`src/rtl/xor_rmw_writer.sv`:
```
// xor_rmw_writer: pipelined read-modify-write XOR accumulator over a URAM table
// with write forwarding for the 2-cycle read latency and a drain-then-clear FSM.
module xor_rmw_writer #(
   parameter int NUM_MUL     = 4,
   parameter int INDEX_WIDTH = 12,
   parameter int DATA_WIDTH  = 64
) (
   input  logic                          clk,
   input  logic                          reset,
   input  logic                          in_valid,
   output logic                          in_ready,
   input  logic [INDEX_WIDTH-1:0]        in_index,
   input  logic [NUM_MUL*DATA_WIDTH-1:0] in_xor,
   input  logic                          clear_start,
   output logic                          uram_rd_en,
   output logic [INDEX_WIDTH-1:0]        uram_rd_addr,
   input  logic [NUM_MUL*DATA_WIDTH-1:0] uram_rd_data,
   output logic                          uram_wr_en,
   output logic [INDEX_WIDTH-1:0]        uram_wr_addr,
   output logic [NUM_MUL*DATA_WIDTH-1:0] uram_wr_data,
   output logic [INDEX_WIDTH-1:0]        write_reg_0_index,
   output logic                          write_reg_0_valid,
   output logic [INDEX_WIDTH-1:0]        write_reg_1_index,
   output logic                          write_reg_1_valid,
   output logic                          clear_done,
   output logic                          busy,
   output logic [31:0]                   update_count
);
   localparam int W = NUM_MUL*DATA_WIDTH;

   typedef enum logic [1:0] {IDLE, DRAIN, CLEAR} state_t;

   state_t                 state_q, state_d;
   logic [INDEX_WIDTH-1:0] clr_q, clr_d;
   logic [31:0]            cnt_q, cnt_d;
   logic                   v1_q, v2_q, v3_q, hv1_q, hv2_q;
   logic [INDEX_WIDTH-1:0] i1_q, i2_q, i3_q, hi1_q, hi2_q;
   logic [W-1:0]           x1_q, x2_q, d3_q, d3_d, hd1_q, hd2_q, fwd;
   logic                   accept, clearing, any_v;

   assign accept   = in_valid && in_ready;
   assign clearing = state_q == CLEAR;
   assign any_v    = v1_q | v2_q | v3_q | hv1_q | hv2_q;

   // The three writes ahead of T2 are not yet visible in uram_rd_data; youngest wins.
   assign fwd  = (v3_q  && i3_q  == i2_q) ? d3_q  :
                 (hv1_q && hi1_q == i2_q) ? hd1_q :
                 (hv2_q && hi2_q == i2_q) ? hd2_q : uram_rd_data;
   assign d3_d = fwd ^ x2_q;
   assign cnt_d = v3_q ? cnt_q + 32'd1 : cnt_q;
   assign clr_d = clearing ? clr_q + 1'b1 : '0;

   always_comb begin
      state_d    = state_q;
      in_ready   = 1'b0;
      clear_done = 1'b0;
      case (state_q)
         IDLE: begin
            in_ready = 1'b1;
            if (clear_start) state_d = DRAIN;
         end
         DRAIN: if (!any_v) state_d = CLEAR;
         CLEAR: if (&clr_q) begin
            clear_done = 1'b1;
            state_d    = IDLE;
         end
         default: state_d = IDLE;
      endcase
   end

   always_ff @(posedge clk or negedge reset) begin
      if (!reset) begin
         state_q <= IDLE;
         clr_q   <= '0;
         cnt_q   <= '0;
         v1_q    <= 1'b0;
         v2_q    <= 1'b0;
         v3_q    <= 1'b0;
         hv1_q   <= 1'b0;
         hv2_q   <= 1'b0;
         i1_q    <= '0;
         i2_q    <= '0;
         i3_q    <= '0;
         hi1_q   <= '0;
         hi2_q   <= '0;
         x1_q    <= '0;
         x2_q    <= '0;
         d3_q    <= '0;
         hd1_q   <= '0;
         hd2_q   <= '0;
      end else begin
         state_q <= state_d;
         clr_q   <= clr_d;
         cnt_q   <= cnt_d;
         v1_q    <= accept;
         i1_q    <= in_index;
         x1_q    <= in_xor;
         v2_q    <= v1_q;
         i2_q    <= i1_q;
         x2_q    <= x1_q;
         v3_q    <= v2_q;
         i3_q    <= i2_q;
         d3_q    <= d3_d;
         hv1_q   <= v3_q;
         hi1_q   <= i3_q;
         hd1_q   <= d3_q;
         hv2_q   <= hv1_q;
         hi2_q   <= hi1_q;
         hd2_q   <= hd1_q;
      end
   end

   assign uram_rd_en        = accept;
   assign uram_rd_addr      = in_index;
   assign uram_wr_en        = v3_q | clearing;
   assign uram_wr_addr      = clearing ? clr_q : i3_q;
   assign uram_wr_data      = clearing ? '0 : d3_q;
   assign write_reg_0_index = i3_q;
   assign write_reg_0_valid = v3_q;
   assign write_reg_1_index = hi1_q;
   assign write_reg_1_valid = hv1_q;
   assign busy              = (state_q != IDLE) | any_v;
   assign update_count      = cnt_q;
endmodule
```
`config.mk`:
```
export PLATFORM = asap7
export DESIGN_NAME = xor_rmw_writer
export DESIGN_NICKNAME = d
export VERILOG_FILES = /design/src/rtl/xor_rmw_writer.sv
export SDC_FILE = /design/constraint.sdc
export NUM_CORES = 2
export LEC_CHECK = 0
export ABC_AREA = 1
export BUFFER_PORTS_ARGS = -buffer_cell BUFx2_ASAP7_75t_R
export CAP_MARGIN = 5
export CORE_MARGIN = 1.5
export CORE_UTILIZATION = 40
export CORNER = WC
export DETAILED_ROUTE_END_ITERATION = 10
export PLACE_DENSITY = 0.67
export SLEW_MARGIN = 10
export SYNTH_ARGS = -nofsm -noshare
export SYNTH_HDL_FRONTEND = slang
export SYNTH_SLANG_ARGS = --single-unit
```
`constraint.sdc`:
```
# times in ps, capacitances in fF
create_clock -name clk -period 1450 [get_ports clk]
set_clock_uncertainty 20 [all_clocks]
set_input_delay 0 -clock clk [delete_from_list [all_inputs] [get_ports clk]]
set_output_delay 0 -clock clk [all_outputs]
set_load 5 [all_outputs]
```
==> out/qor.txt <==
Crit Path Max Fanout -> 63
CTS tree -> done
Warnings, synthesis -> 1
area fraction of the dominant cell type after synthesis -> 0.5132
DP HPWL -> 18580 um
R2R setup slack -> 398 ps
Max-slew headroom -> 0.09388
FMAX -> 0.9501 GHz
Final Max Slew Viols -> 0
path type of the worst setup path -> reg2reg
Via Count -> 89208
Leak Pwr -> 14.26 uW
cts hold-fix bufs -> 1947
Tot GR Track Use -> 0.1112
max cap viols -> 0
Setup crit start kind -> flip-flop
die area -> 0.002882 sq mm
fraction of registers with async set/reset -> 1.000
placer congestion estimate -> 0.5866
first-pass GRT wire length -> 41180 um
worst hold path depth -> 9
count leader, synth -> INVx1
routed wire length -> 31610 um
filler instances -> 10426
unrepaired setup endpoints after global routing -> no
placed insts -> 9579
Reg clk slew, reported paths -> 24 ps
Die Wd -> 53.68 um
cts bufs inserted -> 84
Worst R2R End -> d3_q[122]
sequential area share after synthesis -> 0.5132
initial core utilization -> 0.4017
Data arrival, critical path -> 1157 ps
ratio of cells with drive above 1 in the final layout -> 0.3807
status -> finished clean
M3 wire len -> 16270 um
Worst setup EP type -> flip-flop
Initial DRT Pass Iterations -> 6
CTS Buffer Depth -> 3
Site Rows -> 187
vias in the first global route -> 73356
flip-flop and latch area -> 527.3 sq um
H-Tree Depth -> 3
origin of the critical flop-to-flop path -> i2_q[0]
final antenna-violating net count -> 0
maximum vdd drop -> 0.001020 V
Distinct cells, synth -> 32
M2 Wirelength -> 9333 um
Worst EP required -> 1554 ps
Root Buffer -> BUFx16f
synthesized area per cell -> 0.1464 sq um
Top-Level Pins -> 871
Avg Vias per Cell -> 6.670
largest net degree at the start of global routing -> 91
Primary FF master, synth -> DFFASRHQNx1
Non-Filler Instances -> 13375
grt ovf -> 0
M4 wire length -> 4606 um
Nets -> 13274
Power per Cell Area -> 1522 mW/mm^2
DRT iter0 DRCs -> 1995
Die Y -> 53.68 um
worst hold path class -> in2reg
Hold EP -> d3_q[71]
Post-route DRC -> 0
Worst Hold Slack -> 3.108 ps
top cells by count, synth -> INVx1, DFFASRHQNx1, OAI21x1, AOI21x1, NAND2x1
DR WL/cell -> 2.364 um
growth of design area from synthesis to finish -> 41.82%
footprint of the multi-input gates -> 391.3 sq um
Hold Path Origin -> uram_rd_data[71]
post-CTS setup buffer count -> 0
Port Buffers -> 870
worst skew pair latency -> 143 ps
core area -> 0.002557 sq mm
Mapped Area -> 0.001027 sq mm
R2R cell count -> 15
Post-Synthesis Cells -> 7019
Yosys reg bits -> 1391
final worst path period share -> 0.7258
final hold violation count -> 0
Sink Count -> 1391
largest area contributor in the netlist -> DFFASRHQNx1
post-route minimum period -> 1052 ps
top cells by area, synth -> DFFASRHQNx1, OAI21x1, AOI21x1, INVx1, NAND2x1
# setup viols final -> 0
ANT cells -> 0
setup TNS -> 0 ps
Worst Tran Pin Value -> 290.0 ps
power breakdown:
part	internal (uW)	leakage, uW	switching (uW)
combinational	221	9.90	320
sequential	764	3.39	48.8
clock	508	0.975	341
placed cells by master (no fill, tap or decap), drive strengths merged:
cell	instances
BUF	4750
INV	1678
DFFASRHQN	1391
TIEHI	1391
OAI21	1029
AOI21	782
NAND2	573
NOR2	565
NAND3	262
OR3	258
XOR2	31
AND3	20
XNOR2	16
AO21	15
AND2	15
OA21	11
CKINVDC	8
AOI22	6
NOR3	4
OAI22	3
AND5	2
AND4	2
kinds of logic after synthesis:
logic type / count (synthesis) / synth area share
other cells: 1 / 0.00004257
buf+inv: 2033 / 0.1060
compound gates: 1846 / 0.2092
simple gates: 1701 / 0.1641
xor+xnor: 47 / 0.007379
flops: 1391 / 0.5132
layer usage:
metal  vias up  share of wire  global-route usage
M7           -        0.00089                   0
M1       31553              -                   -
M4        1072           0.15             0.03477
M6          12        0.00060           0.0008718
M2       48670           0.30              0.2563
M5          34          0.043             0.02058
M3        7867           0.51              0.2311
critical path: stages (launching register included):
cell         delay, ps
DFFASRHQNx1        138
INVx5               27
NAND2x1             20
NAND2x1             20
NOR2x1              26
NAND3x1             90
BUFx5              128
BUFx5              132
BUFx2              151
OR3x1               54
AOI21x1             17
BUFx2               32
OAI21x1             17
BUFx2               31
NAND2x1             15
BUFx2               33
per-stage QoR:
step           total power, uW  worst slack (ps)  utilization  cell area, sq um
6_report                  2218             397.5       0.5698              1457
3_3_place_gp              1222             534.8       0.4475              1144
4_1_cts                   2142             438.7       0.5212              1333
5_1_grt                   2272             375.6       0.5698              1457
3_5_place_dp              1225             527.2       0.4475              1144
2_1_floorplan             1089             909.5            -              1088
state kept, by name (all words and copies together) (netlist names), 12 cells and up:
signal / count
hd1_q: 256
write_reg_0_index: 12
update_count: 32
i1_q: 12
hd2_q: 256
i2_q: 12
write_reg_1_index: 12
x1_q: 256
hi2_q: 12
x2_q: 256
d3_q: 256
clr_q: 12
how the worst max path moves through the flow:
| stage | startpoint | endpoint | slack, ps | depth (start not counted) |
|---|---|---|---|---|
| finish | i2_q[0] | d3_q[122] | 398 | 15 |
| global route | i2_q[0] | d3_q[122] | 376 | 15 |
| CTS | i2_q[0] | d3_q[145] | 439 | 15 |
| detailed placement | i2_q[0] | d3_q[145] | 527 | 12 |
| global placement | i2_q[10] | d3_q[131] | 535 | 12 |
| floorplan | write_reg_1_index[4] | d3_q[225] | 909 | 11 |
layout make-up:
cell class / count / area share
clock buffer: 114 / 0.02801
clock inverter: 38 / 0.003862
inverter: 1648 / 0.04964
multi-input combinational: 3594 / 0.2685
sequential: 1391 / 0.3619
tap: 563 / 0.01127
tie: 1391 / 0.04176
timing repair buffer: 4636 / 0.2351
No activity file was read; power rests on OpenSTA's default activity.
